$ cat src/rtl/fetch_unit.sv
// Instruction fetch unit. It issues at most one word-aligned memory request at
// a time, waits for the response, and holds the returned instruction in a
// one-entry buffer until decode takes it. A redirect from execute squashes any
// in-flight response. The fetch then restarts at the redirect target.
module fetch_unit #(
  parameter logic [31:0] RESET_PC = 32'h0000_0000
) (
  input  logic        clk,
  input  logic        rst,
  output logic        imem_req_valid,
  input  logic        imem_req_ready,
  output logic [31:0] imem_req_addr,
  input  logic        imem_rsp_valid,
  input  logic [31:0] imem_rsp_data,
  input  logic        redirect_valid,
  input  logic [31:0] redirect_pc,
  output logic        id_valid,
  input  logic        id_ready,
  output logic [31:0] id_instr,
  output logic [31:0] id_pc
);

  // IDLE: free to request. WAIT: response pending and wanted.
  // DROP: response pending but stale, so it is discarded on arrival.
  typedef enum logic [1:0] {
    IDLE = 2'd0,
    WAIT = 2'd1,
    DROP = 2'd2
  } state_t;

  localparam logic [31:0] ALIGN_MASK = 32'hFFFF_FFFC;

  state_t      state_q, state_d;
  logic [31:0] pc_q, pc_d;
  logic [31:0] req_pc_q, req_pc_d;
  logic        id_valid_q, id_valid_d;
  logic [31:0] id_instr_q, id_instr_d;
  logic [31:0] id_pc_q, id_pc_d;

  logic        buf_free;
  logic        req_fire;

  // Request handshake: only ask for a new word when the buffer can take it.
  always_comb begin
    buf_free       = !id_valid_q || id_ready;
    imem_req_addr  = pc_q & ALIGN_MASK;
    imem_req_valid = !rst && (state_q == IDLE) && !redirect_valid && buf_free;
    req_fire       = imem_req_valid && imem_req_ready;
  end

  // Next-state logic for the FSM, the PCs and the decode buffer.
  always_comb begin
    state_d    = state_q;
    pc_d       = pc_q;
    req_pc_d   = req_pc_q;
    id_valid_d = id_valid_q;
    id_instr_d = id_instr_q;
    id_pc_d    = id_pc_q;

    // Decode consumed the buffered word; a load below may refill it.
    if (id_valid_q && id_ready) begin
      id_valid_d = 1'b0;
    end

    case (state_q)
      IDLE: begin
        if (req_fire) begin
          req_pc_d = imem_req_addr;
          pc_d     = imem_req_addr + 32'd4;
          state_d  = WAIT;
        end
      end
      WAIT: begin
        if (imem_rsp_valid) begin
          if (!redirect_valid) begin
            id_instr_d = imem_rsp_data;
            id_pc_d    = req_pc_q;
            id_valid_d = 1'b1;
          end
          state_d = IDLE;
        end else if (redirect_valid) begin
          state_d = DROP;
        end
      end
      DROP: begin
        if (imem_rsp_valid) begin
          state_d = IDLE;
        end
      end
      default: begin
        state_d = IDLE;
      end
    endcase

    // A redirect wins over everything: new PC, buffered word squashed.
    if (redirect_valid) begin
      pc_d       = redirect_pc & ALIGN_MASK;
      id_valid_d = 1'b0;
    end
  end

  // State registers with synchronous reset.
  always_ff @(posedge clk) begin
    if (rst) begin
      state_q    <= IDLE;
      pc_q       <= RESET_PC;
      req_pc_q   <= 32'h0;
      id_valid_q <= 1'b0;
      id_instr_q <= 32'h0;
      id_pc_q    <= 32'h0;
    end else begin
      state_q    <= state_d;
      pc_q       <= pc_d;
      req_pc_q   <= req_pc_d;
      id_valid_q <= id_valid_d;
      id_instr_q <= id_instr_d;
      id_pc_q    <= id_pc_d;
    end
  end

  // Decode-side outputs come straight from the buffer.
  always_comb begin
    id_valid = id_valid_q;
    id_instr = id_instr_q;
    id_pc    = id_pc_q;
  end

endmodule
$ cat config.mk
export PLATFORM = asap7
export DESIGN_NAME = fetch_unit
export DESIGN_NICKNAME = d
export VERILOG_FILES = /design/src/rtl/fetch_unit.sv
export SDC_FILE = /design/constraint.sdc
export NUM_CORES = 1
export LEC_CHECK = 0
export BUFFER_PORTS_ARGS = -buffer_cell BUFx2_ASAP7_75t_R
export CORE_ASPECT_RATIO = 0.75
export CORE_UTILIZATION = 54
export CORNER = BC
export DETAILED_ROUTE_END_ITERATION = 8
export PLACE_DENSITY = 0.8
export SYNTH_ARGS = -nofsm -noshare
export SYNTH_HDL_FRONTEND = slang
export SYNTH_SLANG_ARGS = --single-unit
$ cat constraint.sdc
# times in ps, capacitances in fF
create_clock -name clk -period 252 [get_ports clk]
set_input_delay 25.2 -clock clk [delete_from_list [all_inputs] [get_ports clk]]
set_output_delay 25.2 -clock clk [all_outputs]
set_load 1 [all_outputs]
==> impl_summary.txt, run 1 <==
----------------------------------------------------
[Timing]
  Worst clock skew ... between 5 and 6 ps
  Worst Tran Pin Value ... between 100 and 150 ps
  F_max ... 4170 MHz
  Finish-stage setup viols ... 0
  Min cycle time layout ... ~240 ps
  TNS Setup ... 0 ps
  Worst-case headroom to the max-slew limit ... 0.627
  RSZ-0062 raised after global routing ... false
  Pins Over Slew Limit ... 0
  Fin. Hold Viols ... 0
  Share of the clock period used by the worst path after layout ... 0.952

[Clocking]
  H-tree depth ... 4
  Clock transition at the registers of the reported paths ... 11 ps
  Clock latency on the worst-skew pair ... between 60 and 70 ps
  Cells resized by post-CTS repair ... 0
  Clk root buf ... BUFx4_ASAP7_75t_R
  Sinks on Clock Net ... 125
  TritonCTS clock tree ... built
  Max clock buf depth ... 2
  Number of buffers inserted during clock tree synthesis ... 17

[Power and ir drop]
  Combinational group share of total power ... 0.104
  Max VDD drop ... slightly below 7 mV
  Fraction of power consumed by sequential logic ... 0.402
  Net switching share of the total power ... 0.220
  Power per cell area ... ~19,000 nW/um^2
  Leakage power summed over all cells ... around 0.072 uW
  Power Internal ... 1570 uW
  Part of the power in the clock network ... 0.494
  Switching pwr ... between 400 and 500 uW

[Detailed routing]
  Detail Route M3 WL ... ~900 um
  Post-detailed-route wirelength per cell ... 2.04 um
  M4 routed WL ... 270 um
  Total via count in the routed design ... approximately 7,100
  Initial drt markers ... 190
  Number of vias per cell ... slightly above 7
  Antenna-violating nets left ... 0
  WL final ... 2010 um
  M2 WL ... ~730 um
  Number of remaining DRC errors ... 0
  DRT Pass-1 Iters ... 4

[Logic synthesis]
  Share of the synthesized area in the top cell type ... 0.436
  Total standard cell area after synthesis ... 83.7 um^2
  Post-synthesis area per instance ... between 0.1 and 0.15 um^2
  Post-synthesis register bit count ... around 130
  Distinct cell type count of the synthesized netlist ... 32
  Yosys Warn Count ... 1
  Biggest area contributors in the synthesized netlist ... DFFHQNx1_ASAP7_75t_R (44%), OA211x2_ASAP7_75t_R (13%), NAND2x1_ASAP7_75t_R (7.3%)
  Syn Inst Count ... approximately 660
  Sequential area share after synthesis ... 0.436
  Area leader, netlist ... DFFHQNx1_ASAP7_75t_R

[Job]
  Max_cap viols ... 0

[Final layout]
  Total inserted antenna cells ... 0
  Final standard cell utilization of the core ... 0.717
  NumNets Final ... 965
  Fill cell count ... 730
  Share of layout cells above drive strength 1 ... 0.500
  Synthesis-to-finish area growth ... 29.1%

[Critical path]
  CP Launch Type ... register
  Cell depth of the worst flop-to-flop path ... 6
  Required time of the critical path ... roughly 310 ps
  Worst setup path class ... register to register
  Largest fanout on the critical path ... 9
  Data arrival time of the critical path ... about 290 ps
  Max incr delay on CP ... just under 50 ps
  CP endpoint kind ... register
  R2r startpoint ... pc_q[9]$_SDFFE_PP0P_
  Critical path cell sequence ... OR4x2, OR4x1, OR5x1, OA211x2, AOI21x1, BUFx2
  First element of the critical path ... pc_q[9]$_SDFFE_PP0P_
  Critical-path top delay cell ... OR4x1_ASAP7_75t_R

[GRT]
  Largest net degree at the start of global routing ... just under 70
  Wire length of the first global-routing pass ... around 3100 um
  Grt ovf ... 0
  Via count of the first global-routing pass ... around 6,500
  Overall Global Routing Usage ... 0.117

[Status]
  Run status ... complete, no violations

[Placement]
  HPWL after detailed placement ... roughly 1400 um
  Buffers on Ports ... approximately 160
  Routability-driven placement congestion ratio ... 0.571

[Min path]
  Worst hold path stage count ... 4
  Min-delay src ... redirect_valid
  Type of the worst min-delay path ... input pin to register

[Floorplan]
  Die outline width ... roughly 16 um
  Initial cell density of the core ... 0.555
  Number of placement rows ... 39
  I/O pin count ... about 170
  Area enclosed by the die boundary ... about 210 um^2
  Chip height ... ~13 um
  Area of the placeable core ... 151 um^2

----------------------------------------------------
==> placed cells by master (no fill, tap or decap), types with 3 or more instances in the layout <==
cell type	Yosys	routed
BUFx2_ASAP7_75t_R	52	248
NOR2x1_ASAP7_75t_R	18	17
NAND2x1_ASAP7_75t_R	70	70
TIELOx1_ASAP7_75t_R	1	4
AO32x1_ASAP7_75t_R	17	17
OAI21x1_ASAP7_75t_R	5	5
OA21x2_ASAP7_75t_R	37	37
BUFx24_ASAP7_75t_R	0	3
OR5x1_ASAP7_75t_R	8	7
OR3x1_ASAP7_75t_R	51	51
INVx3_ASAP7_75t_R	0	3
BUFx3_ASAP7_75t_R	1	16
AND2x2_ASAP7_75t_R	8	8
INVx1_ASAP7_75t_R	111	110
BUFx10_ASAP7_75t_R	0	16
OR4x1_ASAP7_75t_R	13	13
OA211x2_ASAP7_75t_R	94	94
OR4x2_ASAP7_75t_R	3	3
OR2x2_ASAP7_75t_R	7	7
DFFHQNx1_ASAP7_75t_R	125	125
AND3x1_ASAP7_75t_R	3	3
AOI21x1_ASAP7_75t_R	14	14
AO21x1_ASAP7_75t_R	11	11
BUFx12_ASAP7_75t_R	0	4
BUFx6f_ASAP7_75t_R	2	4
==> layout make-up <==
class / count / area [um^2] / share of cell area
Sequential cell: 125 / 36.5 / 0.338
Multi-Input combinational cell: 371 / 38.1 / 0.353
Clock inverter: 4 / 0.335 / 0.00311
Clock buffer: 28 / 5.95 / 0.0551
Timing Repair Buffer: 265 / 19.8 / 0.184
Tie cell: 4 / 0.175 / 0.00162
Inverter: 111 / 4.87 / 0.0451
Tap cell: 78 / 2.27 / 0.0211
==> cells by family after synthesis <==
family | Yosys count | synth area share
XOR/XNOR | 1 | 0.00192
other | 1 | 0.000523
AO/OA/AOI/OAI | 185 | 0.251
flip-flops | 125 | 0.436
AND/OR/NAND/NOR | 185 | 0.201
buffers and inverters | 167 | 0.109
==> Yosys cell counts <==
master,number
DFFHQNx1_ASAP7_75t_R,125
OR4x1_ASAP7_75t_R,13
AOI21x1_ASAP7_75t_R,14
NAND2x1_ASAP7_75t_R,70
OA31x2_ASAP7_75t_R,1
BUFx2_ASAP7_75t_R,52
AND5x1_ASAP7_75t_R,1
AOI211x1_ASAP7_75t_R,2
TIELOx1_ASAP7_75t_R,1
AND2x2_ASAP7_75t_R,8
INVx1_ASAP7_75t_R,111
AND4x1_ASAP7_75t_R,1
OA211x2_ASAP7_75t_R,94
BUFx4f_ASAP7_75t_R,1
AO22x1_ASAP7_75t_R,1
AO32x1_ASAP7_75t_R,17
OR3x4_ASAP7_75t_R,2
OAI21x1_ASAP7_75t_R,5
OR3x1_ASAP7_75t_R,51
AO21x1_ASAP7_75t_R,11
AOI22x1_ASAP7_75t_R,1
AO221x1_ASAP7_75t_R,1
XNOR2x2_ASAP7_75t_R,1
NOR2x1_ASAP7_75t_R,18
OR2x2_ASAP7_75t_R,7
BUFx6f_ASAP7_75t_R,2
OA21x2_ASAP7_75t_R,37
OR4x2_ASAP7_75t_R,3
OR5x1_ASAP7_75t_R,8
AND3x1_ASAP7_75t_R,3
AO33x2_ASAP7_75t_R,1
BUFx3_ASAP7_75t_R,1
==> per-stage QoR <==
step           hold WS (ps)  power (uW)  setup WS, ps  cell area [um^2]  instances
6_report               1.50        2010          12.0               108        986
2_1_floorplan          27.5         952          34.0              83.8        667
3_5_place_dp           41.2        1010          27.9              95.6        870
5_1_grt               0.520        2050          9.49               108        986
4_1_cts              0.0744        2010          15.4               107        979
3_3_place_gp           40.8        1010          29.8              95.6        870
==> registers in the layout, summed over array words and instances, names as in the netlist <==
signal    count
id_instr     32
id_pc        30
pc_q         30
req_pc_q     30
state_q       2
id_valid      1
==> power by group through the flow <==
stage                     clock (uW)  combinational, uW  sequential [uW]
after floorplan                    0                123              829
after global placement             0                177              830
after detailed placement           0                179              830
after CTS                        995                206              809
after global routing            1020                219              810
final                            993                210              809
==> timing repair <==
item / 4_1_cts / 5_1_grt
setup buffers: 0 / 0
endpoints found under the hold margin: 67 / 7
endpoints found under the setup margin: 0 / 0
hold buffers: 77 / 7
==> path summary, 6_finish.rpt <==
| kind | endpoint | slack (ps) |
|---|---|---|
| worst max-delay path | pc_q[31]$_SDFFE_PP0P_ | 12 |
| worst min-delay path | id_valid$_SDFF_PP0_ | 1 |
| worst max register to register | pc_q[31]$_SDFFE_PP0P_ | 12 |
| worst min register to register | req_pc_q[20]$_SDFFE_PP0P_ | 45 |
==> routing by layer <==
layer  GRT usage  part of all wire  vias to the layer above
M1             -                 -                     2733
M2         0.276              0.36                     3661
M5        0.0434             0.055                        2
M6             0                 0                        0
M4        0.0420              0.13                      125
M7             0                 0                        -
M3         0.214              0.45                      589
==> worst max-delay path: cells and delay by family (launching register included) <==
family / cells / cell delay, ps
AND/OR/NAND/NOR: 3 / 130
AO/OA/AOI/OAI: 2 / 37
flip-flops: 1 / 48
buffers and inverters: 1 / 14
Note: power is estimated with default switching activity, not from simulation.
==> run 2, diff against run 1 <==
--- a/config.mk
+++ b/config.mk
@@ -5,12 +5,13 @@
 export SDC_FILE = /design/constraint.sdc
 export NUM_CORES = 1
 export LEC_CHECK = 0
-export BUFFER_PORTS_ARGS = -buffer_cell BUFx2_ASAP7_75t_R
+export BUFFER_PORTS_ARGS = -buffer_cell BUFx3_ASAP7_75t_R
 export CORE_ASPECT_RATIO = 0.75
 export CORE_UTILIZATION = 54
 export CORNER = BC
 export DETAILED_ROUTE_END_ITERATION = 8
 export PLACE_DENSITY = 0.8
+export SKIP_CTS_REPAIR_TIMING = 1
 export SYNTH_ARGS = -nofsm -noshare
 export SYNTH_HDL_FRONTEND = slang
 export SYNTH_SLANG_ARGS = --single-unit
==> impl_summary.txt, run 2 (synthesized netlist as in run 1, its figures left out) <==
----------------------------------------------------
[GRT]
  Wire length of the first global-routing pass ... 3010 um (-3.9%)
  Via count of the first global-routing pass ... 6,052 (-7.4%)
  Largest net degree at the start of global routing ... 57 (-16%)
  Overall Global Routing Usage ... 0.112 (-0.00521)
  Grt ovf ... 0 (unchanged)

[Critical path]
  Max incr delay on CP ... 48 ps (about the same)
  Critical path cell sequence ... OR4x2, OR4x1, OR5x1, OA211x2, AOI21x1
  First element of the critical path ... pc_q[9]$_SDFFE_PP0P_
  R2r startpoint ... pc_q[9]$_SDFFE_PP0P_
  Critical-path top delay cell ... DFFHQNx1_ASAP7_75t_R
  Data arrival time of the critical path ... 278 ps (-16 ps)
  Largest fanout on the critical path ... 9 (unchanged)
  Required time of the critical path ... 299 ps (-7 ps)
  CP Launch Type ... register
  Buffering stage count on the worst path with inverters included ... 0 (-1)
  Worst setup path class ... register to register
  CP endpoint kind ... register
  Gate family responsible for the most delay along the worst path ... simple AND/OR/NAND/NOR gates

[Detailed routing]
  Number of remaining DRC errors ... 0 (unchanged)
  DRT Pass-1 Iters ... 4 (unchanged)
  M4 routed WL ... 304 um (+13%)
  Number of vias per cell ... 7.32 (+1.5%)
  M2 WL ... 713 um (-2.1%)
  Total via count in the routed design ... 7,171 (+0.86%)
  Post-detailed-route wirelength per cell ... 2.05 um (+0.51%)
  Antenna-violating nets left ... 0 (unchanged)
  Detail Route M3 WL ... 894 um (-1.0%)
  Initial drt markers ... 216 (+14%)
  Topmost layer with routed signal wires ... M5
  WL final ... 2010 um (about the same)

[Final layout]
  Final design instance area without fill ... 109 um^2 (+0.97%)
  Commonest cells after routing, fill and taps aside ... BUFx3_ASAP7_75t_R (172), DFFHQNx1_ASAP7_75t_R (125), INVx1_ASAP7_75t_R (110), OA211x2_ASAP7_75t_R (94), BUFx2_ASAP7_75t_R (83)
  Total inserted antenna cells ... 0 (unchanged)
  Flip-flop count of the largest register, all copies and words added ... 32 (unchanged)
  Leading cell type in the layout, fill and taps excluded ... BUFx3_ASAP7_75t_R
  Share of layout cells above drive strength 1 ... 0.497 (-0.00333)
  Synthesis-to-finish area growth ... 30.3%
  NumNets Final ... 959 (-0.62%)

[Placement]
  Total cell area at the placement stage ... 97.8 um^2 (+2.3%)
  Routability-driven placement congestion ratio ... 0.573 (+0.30%)
  HPWL after detailed placement ... 1420 um (+1.5%)
  Buffers on Ports ... 161 (unchanged)

[Min path]
  Type of the worst min-delay path ... input pin to register
  Min-delay src ... redirect_pc[19]

[Floorplan]
  Number of placement rows ... 39 (unchanged)
  Area enclosed by the die boundary ... 209 um^2 (unchanged)
  Area of the placeable core ... 151 um^2 (unchanged)
  I/O pin count ... 168 (unchanged)
  Initial cell density of the core ... 0.555 (unchanged)
  Die outline width ... 16.4 um (unchanged)
  Chip height ... 12.8 um (unchanged)

[Timing]
  F_max ... 4340 MHz (+4.1%)
  Worst Tran Pin Value ... 94.7 ps (-24.6 ps)
  RSZ-0062 raised after global routing ... false
  Min cycle time layout ... 231 ps (-9.34 ps)
  Share of the clock period used by the worst path after layout ... 0.915 (-0.0371)
  Finish-stage setup viols ... 0 (unchanged)
  Worst-case headroom to the max-slew limit ... 0.704 (+0.0770)
  Pins Over Slew Limit ... 0 (unchanged)
  Worst clock skew ... 4.07 ps (-1.70 ps)
  Fin. Hold Viols ... 0 (unchanged)
  TNS Setup ... 0 ps (unchanged)

[Clocking]
  TritonCTS clock tree ... built
  Max clock buf depth ... 2 (unchanged)
  Sinks on Clock Net ... 125 (unchanged)
  Clock transition at the registers of the reported paths ... 13 ps (+2 ps)
  Number of buffers inserted during clock tree synthesis ... 17 (unchanged)
  H-tree depth ... 4 (unchanged)
  Clock latency on the worst-skew pair ... 62 ps (about the same)
  Clk root buf ... BUFx4_ASAP7_75t_R

[Power and ir drop]
  Power per cell area ... 17,300 nW/um^2 (-6.9%)
  Post-layout total power ... 1890 uW (-6.0%)
  Leakage power summed over all cells ... 0.0746 uW (+4.2%)
  Max VDD drop ... 6.52 mV (-5.6%)

[Job]
  Max_cap viols ... 0 (unchanged)

[Status]
  Run status ... complete, no violations

----------------------------------------------------
-- run 2: cell types whose count changed in the layout (fill, tap and decap cells not counted), sizes merged --
cell | previous run | this run
BUF | 293 | 281
INV | 115 | 121
-- run 2: worst reg2reg max path, delay by kind of cell (launching register included) --
family	cells	stage delay [ps]
AOI/OAI and AO/OA	2	38
DFF	1	48
and+or+nand+nor	3	130
-- run 2: final timing paths --
check                           slack (ps)                   endpoint  cells past startpoint
worst max-delay path                    21      pc_q[31]$_SDFFE_PP0P_                      5
worst min-delay path                     2      pc_q[19]$_SDFFE_PP0P_                      5
worst max register to register          21      pc_q[31]$_SDFFE_PP0P_                      5
worst min register to register          42  req_pc_q[20]$_SDFFE_PP0P_                      1
-- run 2: stage by stage --
step,utilization,std cells,setup WS [ps],hold slack [ps]
2_1_floorplan,-,667,34.0,27.5
3_3_place_gp,0.649,867,30.5,39.6
3_5_place_dp,0.649,867,28.6,39.8
4_1_cts,0.684,899,24.7,-26.0
5_1_grt,0.724,980,17.8,0.0678
6_report,0.724,980,21.4,2.13
-- run 2: cell type report --
cell class              instances  area, um^2
multi-input cells             371        38.1
clock buffers                  22        4.42
tie cells                       4       0.175
well taps                      78        2.27
repair buffers                259        21.8
inverters                     111        4.87
clock inverters                10       0.933
fillers                       747        41.6
flip-flops and latches        125        36.5
-- run 2: where the power goes --
part | leakage (uW) | switching (uW) | internal [uW]
combinational | 0.0492 | 98.7 | 125
clock | 0.00493 | 342 | 517
sequential | 0.0205 | 24.9 | 784
total | 0.0746 | 466 | 1430
-- run 2: routing by layer --
metal	track usage	vias to the layer above
M6	0	0
M3	0.197	643
M2	0.272	3689
M4	0.0435	118
M5	0.0397	0
M1	-	2721
M7	0	-
==> run 3, diff against run 2 <==
--- a/config.mk
+++ b/config.mk
@@ -9,6 +9,7 @@
 export CORE_ASPECT_RATIO = 0.75
 export CORE_UTILIZATION = 54
 export CORNER = BC
+export CTS_BUF_LIST = BUFx8_ASAP7_75t_R BUFx16f_ASAP7_75t_R
 export DETAILED_ROUTE_END_ITERATION = 8
 export PLACE_DENSITY = 0.8
 export SKIP_CTS_REPAIR_TIMING = 1
==> impl_summary.txt, run 3 (synthesized netlist as in run 1, its figures left out) <==
----------------------------------------------------
[Critical path]
  Max incr delay on CP ... 47 ps (about the same)
  Data arrival time of the critical path ... 273 ps (-5 ps)
  Critical path cell sequence ... OR4x2, OR4x1, OR5x1, OA211x2, AOI21x1
  Largest fanout on the critical path ... 9 (unchanged)
  CP Launch Type ... register
  Reg-to-reg setup timing slack ... 23 ps (+2 ps)
  Gate family responsible for the most delay along the worst path ... simple AND/OR/NAND/NOR gates
  Worst setup path class ... register to register
  Buffering stage count on the worst path with inverters included ... 0 (unchanged)
  Critical-path top delay cell ... DFFHQNx1_ASAP7_75t_R
  CP endpoint kind ... register
  Required time of the critical path ... 296 ps (-3 ps)

[Clocking]
  TritonCTS clock tree ... built
  H-tree depth ... 4 (unchanged)
  Sinks on Clock Net ... 125 (unchanged)
  Clock transition at the registers of the reported paths ... 11 ps (-2 ps)
  Clock latency on the worst-skew pair ... 59 ps (-3 ps)
  Number of buffers inserted during clock tree synthesis ... 17 (unchanged)
  Clk root buf ... BUFx8_ASAP7_75t_R
  Max clock buf depth ... 2 (unchanged)

[Timing]
  Worst Tran Pin Value ... 81.8 ps (-12.9 ps)
  Worst-case headroom to the max-slew limit ... 0.744 (+0.0402)
  Worst clock skew ... 5.03 ps (+0.964 ps)
  F_max ... 4370 MHz (+0.73%)
  Pins Over Slew Limit ... 0 (unchanged)
  Share of the clock period used by the worst path after layout ... 0.909 (-0.00664)
  Finish-stage setup viols ... 0 (unchanged)
  TNS Setup ... 0 ps (unchanged)
  Min cycle time layout ... 229 ps (-1.67 ps)
  RSZ-0062 raised after global routing ... false
  Fin. Hold Viols ... 0 (unchanged)

[GRT]
  Largest net degree at the start of global routing ... 57 (unchanged)
  Wire length of the first global-routing pass ... 3020 um (+0.33%)
  Overall Global Routing Usage ... 0.112 (+0.000909)
  Grt ovf ... 0 (unchanged)
  Via count of the first global-routing pass ... 6,054 (+0.033%)

[Final layout]
  Leading cell type in the layout, fill and taps excluded ... BUFx3_ASAP7_75t_R
  Commonest cells after routing, fill and taps aside ... BUFx3_ASAP7_75t_R (172), DFFHQNx1_ASAP7_75t_R (125), INVx1_ASAP7_75t_R (112), OA211x2_ASAP7_75t_R (94), NAND2x1_ASAP7_75t_R (70)
  Total inserted antenna cells ... 0 (unchanged)
  NumNets Final ... 939 (-2.1%)
  Flip-flop count of the largest register, all copies and words added ... 32 (unchanged)
  Share of layout cells above drive strength 1 ... 0.483 (-0.0137)
  Final design instance area without fill ... 109 um^2 (about the same)
  Synthesis-to-finish area growth ... 30.3% (about the same)

[Detailed routing]
  Post-detailed-route wirelength per cell ... 2.08 um (+1.2%)
  M2 WL ... 721 um (+1.1%)
  DRT Pass-1 Iters ... 4 (unchanged)
  Total via count in the routed design ... 7,061 (-1.5%)
  Detail Route M3 WL ... 877 um (-1.9%)
  M4 routed WL ... 297 um (-2.3%)
  Number of vias per cell ... 7.36 (+0.52%)
  WL final ... 1990 um (-0.89%)
  Number of remaining DRC errors ... 0 (unchanged)
  Initial drt markers ... 263 (+22%)
  Antenna-violating nets left ... 0 (unchanged)

[Placement]
  HPWL after detailed placement ... 1420 um (unchanged)
  Buffers on Ports ... 161 (unchanged)
  Total cell area at the placement stage ... 97.8 um^2 (unchanged)
  Routability-driven placement congestion ratio ... 0.573 (unchanged)

[Floorplan]
  Chip height ... 12.8 um (unchanged)
  Initial cell density of the core ... 0.555 (unchanged)
  Number of placement rows ... 39 (unchanged)
  Area of the placeable core ... 151 um^2 (unchanged)
  I/O pin count ... 168 (unchanged)
  Die outline width ... 16.4 um (unchanged)
  Area enclosed by the die boundary ... 209 um^2 (unchanged)

[Power and ir drop]
  Max VDD drop ... 9.14 mV (+40%)
  Power per cell area ... 19,200 nW/um^2 (+11%)
  Leakage power summed over all cells ... 0.0753 uW (+0.92%)

[Min path]
  Type of the worst min-delay path ... input pin to register

[Status]
  Run status ... complete, no violations

[Job]
  Max_cap viols ... 0 (unchanged)

----------------------------------------------------
run 3: cell types whose count changed in the layout (fill, tap and decap cells not counted):
cell | before | now
BUFx16f_ASAP7_75t_R | 0 | 17
BUFx12_ASAP7_75t_R | 2 | 0
INVx2_ASAP7_75t_R | 1 | 3
BUFx4_ASAP7_75t_R | 1 | 0
BUFx24_ASAP7_75t_R | 1 | 0
BUFx10_ASAP7_75t_R | 16 | 0
INVx1_ASAP7_75t_R | 110 | 112
BUFx8_ASAP7_75t_R | 0 | 1
BUFx2_ASAP7_75t_R | 83 | 61
run 3: worst register-to-register path: cells and delay by family (launching register included):
family | cells | stage delay [ps]
AOI/OAI and AO/OA | 2 | 38
DFF | 1 | 47
and+or+nand+nor | 3 | 129
run 3: stage by stage:
step                utilization  std cells  hold slack (ps)  power (uW)  worst slack [ps]
floorplan                     -        667             27.5         952              34.0
global placement          0.649        867             39.6        1020              30.5
detailed placement        0.649        867             39.8        1020              28.6
CTS                       0.694        899            -22.3        2070              24.4
global route              0.723        960           0.0489        2130              17.9
finish                    0.723        960            0.585        2090              23.0
run 3: final timing paths:
kind / startpoint / end / cells past startpoint
worst max-delay path: pc_q[9]$_SDFFE_PP0P_ / pc_q[31]$_SDFFE_PP0P_ / 5
worst min-delay path: imem_rsp_data[11] / id_instr[11]$_SDFFE_PP0P_ / 3
worst max register to register: pc_q[9]$_SDFFE_PP0P_ / pc_q[31]$_SDFFE_PP0P_ / 5
worst min register to register: req_pc_q[20]$_SDFFE_PP0P_ / req_pc_q[20]$_SDFFE_PP0P_ / 1
run 3: layout make-up:
type / instances / area [um^2]
clock inverter: 14 / 1.14
tap: 78 / 2.27
sequential: 125 / 36.5
tie: 4 / 0.175
multi-input combinational: 371 / 38.1
clock buffer: 18 / 5.63
inverter: 111 / 4.87
fill: 741 / 41.7
timing repair buffer: 239 / 20.4
run 3: metal layers:
layer	GRT usage	part of all wire
M5	0.0381	0.048
M7	0	0
M2	0.269	0.36
M3	0.199	0.44
M4	0.0497	0.15
M6	0	0
run 3: report_power, final:
group / total, uW / leakage (uW) / switching (uW) / internal, uW
logic: 217 / 0.0483 / 96.9 / 120
clock network: 1060 / 0.00651 / 391 / 671
registers: 811 / 0.0205 / 25.0 / 786
